$ cat src/rtl/vga_sync_gen.sv
// VGA raster timing driven by a pixel-strobe level sampled in the system clock domain.
// Counts dclk rising edges into h/v counters and registers sync, blank and frame markers.
module vga_sync_gen #(
  parameter int H_ACTIVE = 640,
  parameter int H_FP     = 16,
  parameter int H_SYNC   = 96,
  parameter int H_BP     = 48,
  parameter int V_ACTIVE = 480,
  parameter int V_FP     = 10,
  parameter int V_SYNC   = 2,
  parameter int V_BP     = 33,
  parameter int TICK_MAX = 8
) (
  input  logic       clk,
  input  logic       rst_n,
  input  logic       dclk,
  output logic [9:0] x,
  output logic [9:0] y,
  output logic       hsync,
  output logic       vsync,
  output logic       video_on,
  output logic       frame_start,
  output logic       tick_err
);

  localparam logic [9:0] H_LAST   = 10'(H_ACTIVE + H_FP + H_SYNC + H_BP - 1);
  localparam logic [9:0] V_LAST   = 10'(V_ACTIVE + V_FP + V_SYNC + V_BP - 1);
  localparam logic [9:0] H_VIS    = 10'(H_ACTIVE);
  localparam logic [9:0] V_VIS    = 10'(V_ACTIVE);
  localparam logic [9:0] HS_START = 10'(H_ACTIVE + H_FP);
  localparam logic [9:0] HS_END   = 10'(H_ACTIVE + H_FP + H_SYNC);
  localparam logic [9:0] VS_START = 10'(V_ACTIVE + V_FP);
  localparam logic [9:0] VS_END   = 10'(V_ACTIVE + V_FP + V_SYNC);
  localparam logic [3:0] GAP_MAX  = 4'(TICK_MAX);

  logic       s0_q, s1_q;
  logic [9:0] h_q, h_d, v_q, v_d;
  logic       hsync_q, hsync_d, vsync_q, vsync_d;
  logic       video_on_q, video_on_d;
  logic       frame_start_q, frame_start_d;
  logic [3:0] gap_q, gap_d;
  logic       tick_err_q, tick_err_d;
  logic       tick, h_wrap, v_wrap;

  always_comb begin
    tick          = s0_q & ~s1_q;
    h_wrap        = (h_q == H_LAST);
    v_wrap        = (v_q == V_LAST);
    h_d           = h_q;
    v_d           = v_q;
    hsync_d       = hsync_q;
    vsync_d       = vsync_q;
    video_on_d    = video_on_q;
    frame_start_d = tick & h_wrap & v_wrap;
    if (tick) begin
      h_d = h_wrap ? 10'd0 : h_q + 10'd1;
      if (h_wrap) v_d = v_wrap ? 10'd0 : v_q + 10'd1;
      // Decode from the next-state counts so outputs line up with x/y on the same edge.
      hsync_d    = !((h_d >= HS_START) && (h_d < HS_END));
      vsync_d    = !((v_d >= VS_START) && (v_d < VS_END));
      video_on_d = (h_d < H_VIS) && (v_d < V_VIS);
    end
    if (tick)                 gap_d = 4'd0;
    else if (gap_q >= GAP_MAX) gap_d = gap_q;
    else                      gap_d = gap_q + 4'd1;
    tick_err_d = tick_err_q | (gap_d >= GAP_MAX);
  end

  always_ff @(posedge clk or negedge rst_n) begin
    if (!rst_n) begin
      s0_q          <= 1'b0;
      s1_q          <= 1'b0;
      h_q           <= 10'd0;
      v_q           <= 10'd0;
      hsync_q       <= 1'b1;
      vsync_q       <= 1'b1;
      video_on_q    <= 1'b0;
      frame_start_q <= 1'b0;
      gap_q         <= 4'd0;
      tick_err_q    <= 1'b0;
    end else begin
      s0_q          <= dclk;
      s1_q          <= s0_q;
      h_q           <= h_d;
      v_q           <= v_d;
      hsync_q       <= hsync_d;
      vsync_q       <= vsync_d;
      video_on_q    <= video_on_d;
      frame_start_q <= frame_start_d;
      gap_q         <= gap_d;
      tick_err_q    <= tick_err_d;
    end
  end

  assign x           = h_q;
  assign y           = v_q;
  assign hsync       = hsync_q;
  assign vsync       = vsync_q;
  assign video_on    = video_on_q;
  assign frame_start = frame_start_q;
  assign tick_err    = tick_err_q;

endmodule

$ cat config.mk
export PLATFORM = asap7
export DESIGN_NAME = vga_sync_gen
export DESIGN_NICKNAME = d
export VERILOG_FILES = /design/src/rtl/vga_sync_gen.sv
export SDC_FILE = /design/constraint.sdc
export NUM_CORES = 1
export LEC_CHECK = 0
export ABC_AREA = 0
export BUFFER_PORTS_ARGS = -buffer_cell BUFx2_ASAP7_75t_R
export CELL_PAD_IN_SITES_DETAIL_PLACEMENT = 0
export CELL_PAD_IN_SITES_GLOBAL_PLACEMENT = 2
export CORE_MARGIN = 1.2
export CORE_UTILIZATION = 38
export CORNER = BC
export DETAILED_ROUTE_END_ITERATION = 16
export GPL_ROUTABILITY_DRIVEN = 0
export GPL_TIMING_DRIVEN = 0
export PLACE_DENSITY = 0.87
export RECOVER_POWER = 25
export SYNTH_ARGS = -nofsm -noshare
export SYNTH_HDL_FRONTEND = slang
export SYNTH_SLANG_ARGS = --single-unit
$ cat constraint.sdc
# times in ps, capacitances in fF
create_clock -name clk -period 260 [get_ports clk]
set_input_delay 13 -clock clk [delete_from_list [all_inputs] [get_ports clk]]
set_output_delay 13 -clock clk [all_outputs]
set_load 5 [all_outputs]
Yosys cells after proc, flatten, opt, wreduce, memory -nomap -nowiden:

Index checks and enable logic that the tools add are counted.

* register bits: 31
* output and inout port bits: 25

* $add $sub $neg: 3
* magnitude comparators: 8
* eq/ne operators: 2
* mux-type cells: 6
* bitwise logic cells: 5
* reduce and logical (&&, ||, !) cells: 5

Operator list (count)
* 2-to-1 mux 10 bit: 4
* adder 10 x 1 -> 10 bit (second input constant): 2
* equality test 10 bit (second input constant): 2
* less-than comparator 10 bit (second input constant): 2
* less-than comparator 10 x 9 -> 1 bit (second input constant): 2
* >= comparator 10 bit (second input constant): 1
* >= comparator 10 x 9 -> 1 bit (second input constant): 1
* >= comparator 4 bit (second input constant): 2
* 2-to-1 mux 4 bit: 2
* adder 4 x 1 -> 4 bit (second input constant): 1
* AND 1 bit: 3
* logical AND 1 bit: 3
* zero test 1 bit: 2
* inverter 1 bit: 1
* OR 1 bit: 1

Depth between registers and ports, before layout:

Gate-level depths: netlist (run 1).

* depth after elaboration: 7
* depth in mapped cells: 7
* mapped depth without buffers: 6

Least setup slack after synthesis (run 1):

No wires, ideal clock.

* path type: register to register
* start: reg h_q[4], in the netlist x[4]
* end: reg vsync_q, in the netlist vsync
* setup time: 15.4 ps
* arrival time: 223.2 ps
* data required time: 244.6 ps
* setup slack: 21.4 ps
* cell stages (with the launch flop): 8
* buffers on the path: 1
* clock period less this slack: 238.6 ps
* cell sequence: DFFASRHQNx1 > OR5x1 > OR5x1 > BUFx6f > OR3x2 > AND4x1 > AND3x1 > AOI22x1

* cells in the longest elaborated chain, start to end: 6
* elaborated cells on any way between the ends: 7
* those cells by class: 2 x order compare; 1 x eq/ne; 2 x mux; 2 x reduce/logical

RTL lines
* start: declaration: RTL line 37 `logic [9:0] h_q, h_d, v_q, v_d;`
* start signal: assignment: RTL line 73 `h_q <= 10'd0;`
* start signal: assignment: RTL line 84 `h_q <= h_d;`
* equality test 10 bit *: RTL line 47 `h_wrap = (h_q == H_LAST);`
* 2-to-1 mux 10 bit *: RTL line 57 `if (h_wrap) v_d = v_wrap ? 10'd0 : v_q + 10'd1;`
* 2-to-1 mux 10 bit *: RTL line 55 `if (tick) begin`
* >= comparator 10 x 9 -> 1 bit or less-than comparator 10 x 9 -> 1 bit (tied branches): RTL line 60 `vsync_d = !((v_d >= VS_START) && (v_d < VS_END));`
* logical AND 1 bit *: RTL line 60
* zero test 1 bit *: RTL line 60
* end signal: assignment: RTL line 87 `vsync_q <= vsync_d;`
* end: declaration: RTL line 38 `logic hsync_q, hsync_d, vsync_q, vsync_d;`

Mark *: on every way between the ends. The rest lies on a longest branch, timed or not. The select of a mux whose other input is x is not followed.
A chain may end at the register's enable or synchronous reset.

Worst setup path after layout (run 1):

* start: reg h_q[0], in the netlist x[0]
* end: reg vsync_q, in the netlist vsync

Same word-level chain as after synthesis.

==> results of run 1 <==
repair_timing:
item                                   in CTS  in global routing
setup buffers                               0                  2
setup endpoints to repair                   0                  1
hold buffers                                4                  0
endpoints found under the hold margin      30                  0
cell families after synthesis:
logic type | after synthesis | share of synthesized area (%)
flops | 31 | 48.2
buf+inv | 34 | 7.00
xor+xnor | 12 | 7.89
other cells | 1 | 0.179
simple gates | 65 | 25.1
compound gates | 26 | 11.7
stage by stage:
stage / utilization [%] / setup slack (ps) / power, mW
final: 49.3 / 15.2 / 0.550
after global routing: 49.3 / 5.73 / 0.569
after CTS: 49.1 / 5.23 / 0.545
after detailed placement: 47.2 / 8.43 / 0.410
after global placement: 47.2 / 8.34 / 0.409
after floorplan: - / 21.4 / 0.370
path summary, 6_finish.rpt:
kind / start / end / slack (ps) / depth (start not counted)
max: x[0] / vsync / 15 / 7
min: rst_n / y[2] / -2 / 2
max reg2reg: x[0] / vsync / 15 / 7
min reg2reg: s0_q / s1_q / 36 / 1
max in group asynchronous: rst_n / hsync / 208 / 2
min in group clk: dclk / s0_q / 8 / 4
critical path: stages, from the launching register on:
cell	delay [ps]
DFFASRHQNx1	56
OR5x1	43
OR5x1	43
BUFx6f	20
OR3x2	29
AND4x1	15
AND3x1	13
AOI22x1	10
layout by cell type, fill, tap and decap left out, types with 5 or more instances in the layout:
cell         netlist  routed
NAND2x1            7       7
OA21x2             5       5
AO21x1             5       5
AND2x2             8       8
TIEHIx1            1      31
AND4x1             7       7
XNOR2x2           11      11
DFFASRHQNx1       31      31
OR3x1             12      12
OR4x1              6       6
AOI21x1            5       5
INVx1             29      29
OR2x2              5       5
OAI21x1            9       9
BUFx2              4      40
NOR2x1             7       7
AND3x1             5       5
where the power goes:
group | leakage (nW) | internal [mW] | switching (mW)
Clock | 0.647 | 0.0710 | 0.0657
Combinational | 11.8 | 0.0963 | 0.104
Sequential | 3.39 | 0.180 | 0.0332
Total | 15.8 | 0.347 | 0.203
per-layer routing:
metal  GRT usage, %  wire length [um]
M2             12.2               186
M3             10.4               218
M4             2.02                32
M5             1.98                16
M6                0                 0
M7                0                 0
layout make-up:
cell class	instances	area, um^2	area share, %
Buffer	5	0.437	1.43
Clock buffer	7	0.773	2.52
Clock inverter	1	0.0729	0.238
Inverter	29	1.27	4.14
Multi-Input combinational cell	103	10.9	35.5
Sequential cell	31	11.8	38.3
Tap cell	58	1.69	5.52
Tie cell	31	1.36	4.42
Timing Repair Buffer	33	2.43	7.94
==> metrics.md, run 1 <==
| Metric | Value |
|---|---|
| CTS Buf Count | 5 |
| Post-Layout Cell Count | a little under 300 |
| Die height | between 10 and 15 um |
| Filler cells | ~360 |
| Setup tns final | 0 ps |
| CP startpoint kind | flip-flop |
| Cells after DPL | between 200 and 300 |
| Post-route DRC | 0 |
| Fin. Hold Viols | 7 |
| Worst path required time | between 200 and 300 ps |
| Row count | 29 |
| Outcome | finished with violations |
| Share of cells above drive strength 1 | 33.3% |
| Final instance area | a little over 30 um^2 |
| Ports | 28 |
| Global Route Usage Sum | under 10% |
| Initial Util | a little under 40% |
| ANT cells | 0 |
| Area leader, netlist | DFFASRHQNx1 |
| Post-Syn Instances | 169 |
| Slew headroom | 65.8% |
| NumNets Final | around 240 |
| Worst skew pair latency | about 38 ps |
| H-Tree Depth | 2 |
| Core Region | 62.2 um^2 |
| Clock-pin slew on the worst setup and hold paths | 24 ps |
| Peak supply drop | between 3 and 4 mV |
| Final worst-path cycle share | around 94% |
| Distinct cell type count of the synthesized netlist | 27 |
| Vias in the first global route | 1602 |
| Detail Placement HPWL | ~330 um |
| Hold Crit Class | input port to async pin |
| P&R area growth vs syn | 25.8% |
| Synth Flop Type | DFFASRHQNx1 |
| Ranking of synthesized cells by area | DFFASRHQNx1 48%, XNOR2x2 7.2%, INVx1 5.2%, OAI21x1 4.3%, OR3x1 4.3% |
| Final Skew | between 3 and 4 ps |
| Hold Slack | -2.24 ps |
| Via count | around 1700 |
| Clock Sinks | 31 |
| PD cells | ~18000 nW/um^2 |
| Die area | approximately 110 um^2 |
| Chip width | approximately 10 um |
| Seq/Total Area, Yosys | 48.2% |
| Slew @ Worst Pin | between 100 and 150 ps |
| CP Class | flip-flop to flip-flop |
| Largest net degree at the start of global routing | 32 |
| Warnings, synthesis | 1 |
| Top-area cell type share of the netlist area | slightly below 50% |
| Max clock buf depth | 2 |
| Synthesized flop and latch total | 31 |
| Max Cap Viol | 0 |
| Fmax achieved | 4090 MHz |
| DP Area | between 20 and 30 um^2 |
| First-pass GRT wire length | between 700 and 800 um |
| Crit path time final | around 240 ps |
| Leak Pwr | roughly 16 nW |
| Unrepaired setup endpoints after global routing | false |
| IO Port Bufs | 27 |
| Synthesized area per cell | 0.144 um^2 |
| Mapped Area | 24.4 um^2 |
| Grt ovf | 0 |
| Share of synthesized registers carrying an async set or reset | between 90% and 100% |
| DR WL/cell | about 1.5 um |
| Initial DRT Pass Iterations | 3 |
| Max-slew violations | 0 |
| Root Buffer | BUFx2 |
| TritonCTS clock tree | done |
| Most common cell in the netlist | DFFASRHQNx1 |
| Final WL | ~450 um |
| ANT nets after route | 0 |
| Via density | ~5.8 |
| Setup crit end kind | flip-flop |
| Synth cell count leaders | 31 x DFFASRHQNx1, 29 x INVx1, 12 x OR3x1, 11 x XNOR2x2, 9 x OAI21x1 |
| Failing checks | negative hold slack |
| Post-CTS sizing | 0 |
| Final setup fails | 0 |
| Crit Path Max Fanout | 10 |
| Initial drt markers | 52 |
| WP data arrival | roughly 270 ps |
Note: power is estimated with default switching activity, not from simulation.
==> run 2, diff against run 1 <==
--- a/config.mk
+++ b/config.mk
@@ -9,6 +9,7 @@
 export BUFFER_PORTS_ARGS = -buffer_cell BUFx2_ASAP7_75t_R
 export CELL_PAD_IN_SITES_DETAIL_PLACEMENT = 0
 export CELL_PAD_IN_SITES_GLOBAL_PLACEMENT = 2
+export CORE_ASPECT_RATIO = 1.2
 export CORE_MARGIN = 1.2
 export CORE_UTILIZATION = 38
 export CORNER = BC
==> metrics.md, run 2 (synthesized netlist as in run 1, its figures left out) <==
| Metric | Value |
|---|---|
| Outcome | finished clean |
| Initial DRT Pass Iterations | 3 |
| Most frequent cells in the layout | 41 x BUFx2, 31 x DFFASRHQNx1, 31 x TIEHIx1 |
| CP Class | flip-flop to flip-flop |
| Global Route Usage Sum | under 10% |
| Grt ovf | 0 |
| Crit Path Max Fanout | 10 |
| Die area | 109 um^2 |
| Via density | approximately 5.6 |
| Leak Pwr | 15.7 nW |
| Clock Sinks | 31 |
| CP top delay family | simple AND/OR/NAND/NOR gates |
| Slew headroom | about two thirds |
| Hold Crit Class | input port to async pin |
| Largest net degree at the start of global routing | 32 |
| Final Skew | 2.76 ps |
| TritonCTS clock tree | done |
| Wire length on M2 | around 170 um |
| Row count | 31 |
| ANT nets after route | 0 |
| M4 wire len | about 31 um |
| Post-route DRC | 0 |
| Final setup fails | 0 |
| Commonest non-fill, non-tap cell in the layout | BUFx2 |
| Detail Placement HPWL | 331 um |
| WP data arrival | 271 ps |
| Via count | between 1500 and 2000 |
| Net Sw Frac | 36.8% |
| Power share of the clock group | a little under a quarter |
| DR WL/cell | 1.46 um |
| P&R area growth vs syn | 26.0% |
| CP max stage cell | DFFASRHQNx1 |
| Worst skew pair latency | ~37 ps |
| Comb pwr share | 37.0% |
| PD cells | about 18000 nW/um^2 |
| Core Region | approximately 61 um^2 |
| IO Port Bufs | 27 |
| Fmax achieved | around 4100 MHz |
| Max clock buf depth | 2 |
| Max Cap Viol | 0 |
| Cells after DPL | between 200 and 300 |
| Slowest Stage Delay on Critical Path | roughly 54 ps |
| Slew @ Worst Pin | between 100 and 150 ps |
| NumNets Final | 242 |
| Critical Path, Cell by Cell | OR5x1, OR5x1, BUFx6f, OR3x2, AND4x1, AND3x1, AOI22x1 |
| Sw Pwr | roughly 0.2 mW |
| R2R setup slack | 13 ps |
| Initial Util | 40.3% |
| Post-Layout Cell Count | 302 |
| CTS Buf Count | 5 |
| M3 wire length | around 220 um |
| Cell mode on critical path | OR5x1 |
| Initial drt markers | 23 |
| Filler cells | approximately 360 |
| Setup crit end kind | flip-flop |
| Crit path time final | 247 ps |
| Die height | approximately 11 um |
| Unrepaired setup endpoints after global routing | false |
| Share of cells above drive strength 1 | between 30% and 40% |
| Ports | 28 |
| Clock-pin slew on the worst setup and hold paths | between 20 and 25 ps |
| Fin. Hold Viols | 0 |
| Root Buffer | BUFx2 |
| ANT cells | 0 |
| Chip width | between 9 and 10 um |
| Peak supply drop | around 3.0 mV |
| Vias in the first global route | between 1500 and 2000 |
| CP bufs+invs | 1 |
| Setup tns final | 0 ps |
| Final WL | between 400 and 500 um |
| Int Pwr | ~0.34 mW |
| Max-slew violations | 0 |
| First-pass GRT wire length | 741 um |
| Worst path required time | ~280 ps |
| H-Tree Depth | 2 |
| CP startpoint kind | flip-flop |
| Final worst-path cycle share | approximately 95% |
| Flop pwr share | 39.7% |
run 2: power groups by stage:
| stage | Combinational (mW) | Clock, mW | Sequential (mW) |
|---|---|---|---|
| 2_1_floorplan | 0.154 | 0 | 0.216 |
| 3_3_place_gp | 0.189 | 0 | 0.221 |
| 3_5_place_dp | 0.189 | 0 | 0.221 |
| 4_1_cts | 0.191 | 0.127 | 0.217 |
| 5_1_grt | 0.209 | 0.132 | 0.218 |
| 6_report | 0.199 | 0.126 | 0.214 |
run 2: per-layer routing:
layer,GRT usage [%],vias to the layer above,part of all wire [%]
M1,-,670,-
M2,10.7,935,39
M3,10.7,69,49
M4,2.22,24,7.0
M5,2.06,0,4.1
M6,0,0,0
M7,0,-,0
run 2: final cells by class:
| cell class | instances | area [um^2] | area share [%] |
|---|---|---|---|
| tap | 62 | 1.81 | 5.89 |
| clock buffer | 8 | 0.787 | 2.56 |
| multi-input combinational | 103 | 10.9 | 35.4 |
| tie | 31 | 1.36 | 4.41 |
| inverter | 29 | 1.27 | 4.13 |
| sequential | 31 | 11.8 | 38.3 |
| buffer | 5 | 0.437 | 1.42 |
| timing repair buffer | 33 | 2.43 | 7.93 |
run 2: through the flow:
step | hold slack [ps] | util, % | power, mW | setup slack, ps | area (um^2)
after floorplan | -12.8 | - | 0.370 | 21.4 | 25.7
after global placement | 14.1 | 48.7 | 0.410 | 9.53 | 29.5
after detailed placement | 14.1 | 48.7 | 0.410 | 10.5 | 29.5
after CTS | 3.97 | 50.4 | 0.535 | 7.57 | 30.5
after global routing | 3.89 | 50.7 | 0.558 | 7.16 | 30.7
final | 0.623 | 50.7 | 0.540 | 13.4 | 30.7
run 2: final timing paths:
check,startpoint,to,cells past startpoint
worst max-delay path,x[4],vsync,7
worst min-delay path,rst_n,y[6],2
worst max register to register,x[4],vsync,7
worst min register to register,s0_q,s1_q,1
max in group asynchronous,rst_n,hsync,2
min in group clk,dclk,s0_q,4
run 2: what timing repair did:
item	in CTS	in global routing
endpoints found under the setup margin	0	1
setup buffers	0	2
hold buffers	4	0
endpoints found under the hold margin	30	0
resized for setup	0	0
==> run 3, diff against run 2 <==
--- a/config.mk
+++ b/config.mk
@@ -11,12 +11,12 @@
 export CELL_PAD_IN_SITES_GLOBAL_PLACEMENT = 2
 export CORE_ASPECT_RATIO = 1.2
 export CORE_MARGIN = 1.2
-export CORE_UTILIZATION = 38
+export CORE_UTILIZATION = 34
 export CORNER = BC
 export DETAILED_ROUTE_END_ITERATION = 16
 export GPL_ROUTABILITY_DRIVEN = 0
 export GPL_TIMING_DRIVEN = 0
-export PLACE_DENSITY = 0.87
+export PLACE_DENSITY = 0.83
 export RECOVER_POWER = 25
 export SYNTH_ARGS = -nofsm -noshare
 export SYNTH_HDL_FRONTEND = slang
==> constraint.sdc (replaced) <==
# times in ps, capacitances in fF
create_clock -name clk -period 220 [get_ports clk]
set_input_delay 11 -clock clk [delete_from_list [all_inputs] [get_ports clk]]
set_output_delay 11 -clock clk [all_outputs]
set_load 5 [all_outputs]
==> metrics.md, run 3 (synthesized netlist as in run 1, its figures left out) <==
| Metric | Value |
|---|---|
| Crit path time final | ~220 ps |
| Grt ovf | 0 |
| Global Route Usage Sum | 5.16% |
| CTS Buf Count | 5 |
| IO Port Bufs | 27 |
| Setup tns final | 0 ps |
| Setup crit end kind | flip-flop |
| First-pass GRT wire length | 771 um |
| NumNets Final | 250 |
| Setup crit start | x[0] |
| CP startpoint kind | flip-flop |
| Die height | ~12 um |
| Slew headroom | around two thirds |
| Hold Slack | -0.182 ps |
| Worst skew pair latency | roughly 37 ps |
| Slowest Stage Delay on Critical Path | ~46 ps |
| Crit. path cell count | 7 |
| ANT cells | 0 |
| CP Class | flip-flop to flip-flop |
| Worst path required time | approximately 240 ps |
| Initial drt markers | 24 |
| Vias in the first global route | 1671 |
| Failing checks | negative hold slack |
| Critical Path End | vsync |
| Commonest non-fill, non-tap cell in the layout | BUFx2 |
| Fmax achieved | roughly 4600 MHz |
| Initial Util | ~36% |
| Hold Crit Class | input port to async pin |
| RR Startpoint | x[0] |
| M3 wire length | around 240 um |
| ANT nets after route | 0 |
| Peak supply drop | roughly 3.7 mV |
| Pre-CTS WS | -27.1 ps |
| Max Cap Viol | 0 |
| PD cells | 20900 nW/um^2 |
| Via count | 1732 |
| Worst setup margin | between 1.5 and 2 ps |
| Cell mode on critical path | OR5x1 |
| Ports | 28 |
| Final worst-path cycle share | between 90% and 100% |
| Core Region | approximately 68 um^2 |
| Root Buffer | BUFx2 |
| Cells after DPL | 292 |
| Register-to-Register Path Depth | 7 |
| Max-slew violations | 0 |
| M4 wire len | a little under 30 um |
| Leak Pwr | between 15 and 20 nW |
| CP max stage cell | DFFASRHQNx1 |
| Largest net degree at the start of global routing | 32 |
| Slew @ Worst Pin | 104 ps |
| CP top delay family | simple AND/OR/NAND/NOR gates |
| Die area | around 120 um^2 |
| Post-route DRC | 0 |
| Critical Path, Cell by Cell | OR5x1, OR5x1, BUFx6f, OR3x2, AND4x1, AND3x1, AOI22x1 |
| Clock Sinks | 31 |
| Unrepaired setup endpoints after global routing | true |
| Row count | 33 |
| Final Skew | 2.66 ps |
| H-Tree Depth | 2 |
| Post-Layout Cell Count | between 300 and 400 |
| Crit Path Max Fanout | 6 |
| Chip width | 10.1 um |
| WP data arrival | 243 ps |
| Final WL | between 400 and 500 um |
| FF-to-FF End | vsync |
| Initial DRT Pass Iterations | 3 |
| Final setup fails | 0 |
| DR WL/cell | between 1.5 and 2 um |
| Post-layout util | a little under half |
| Outcome | finished with violations |
| Max clock buf depth | 2 |
| Clock-pin slew on the worst setup and hold paths | approximately 21 ps |
| Most frequent cells in the layout | 41 x BUFx2, 31 x DFFASRHQNx1, 31 x TIEHIx1 |
| P&R area growth vs syn | 30.0% |
| Via density | 5.52 |
| Fin. Hold Viols | 1 |
| CP bufs+invs | 1 |
| TritonCTS clock tree | done |
| Share of cells above drive strength 1 | 36.7% |
| Detail Placement HPWL | roughly 350 um |
| Wire length on M2 | roughly 180 um |
| R2R setup slack | approximately 1.5 ps |
## run 3: power breakdown
group	switching (mW)	total, mW	internal (mW)
Clock	0.0723	0.149	0.0769
Combinational	0.140	0.269	0.130
Sequential	0.0317	0.244	0.212
Total	0.244	0.663	0.419
## run 3: stage by stage
stage / hold slack (ps) / power (mW) / cell area, um^2
after floorplan: -14.8 / 0.437 / 25.7
after global placement: 12.1 / 0.484 / 29.6
after detailed placement: 12.3 / 0.486 / 29.6
after CTS: 1.02 / 0.656 / 31.3
after global routing: 0.933 / 0.690 / 31.7
final: -0.182 / 0.663 / 31.7
## run 3: worst register-to-register path, stage by stage, from the launching register on
cell	delay, ps
DFFASRHQNx1	46
OR5x1	38
OR5x1	36
BUFx6f	19
OR3x2	29
AND4x1	15
AND3x1	14
AOI22x1	10
## run 3: worst min path at each step
stage               startpoint  endpoint  slack (ps)  cells after the start
floorplan                rst_n     hsync         -15                      0
global placement          dclk      s0_q          12                      1
detailed placement        dclk      s0_q          12                      1
CTS                      rst_n      y[7]           1                      2
global route             rst_n      y[7]         0.9                      2
finish                   rst_n      y[7]        -0.2                      2
## run 3: what timing repair did
| action | 4_1_cts | 5_1_grt |
|---|---|---|
| setup buffers | 7 | 3 |
| gates cloned | 0 | 0 |
| pin swaps | 3 | 3 |
| gates resized for setup | 1 | 2 |
| hold endpoints to repair | 30 | 0 |
| endpoints found under the setup margin | 10 | 5 |
| hold buffers | 4 | 0 |
## run 3: area by class of cell
type                            count  area, um^2
Buffer                              5       0.437
Clock buffer                        8       0.787
Fill cell                         411        36.6
Inverter                           29        1.27
Multi-Input combinational cell    103        11.0
Sequential cell                    31        11.8
Tap cell                           66        1.92
Tie cell                           31        1.36
Timing Repair Buffer               41        3.19
## run 3: metal layers
layer	vias to the layer above	global-route usage, %	share of wire, %
M3	62	10.7	51
M7	-	0	0
M6	0	0	0
M2	960	10.4	38
M4	24	2.21	6.1
M5	0	1.76	4.0
M1	686	-	-
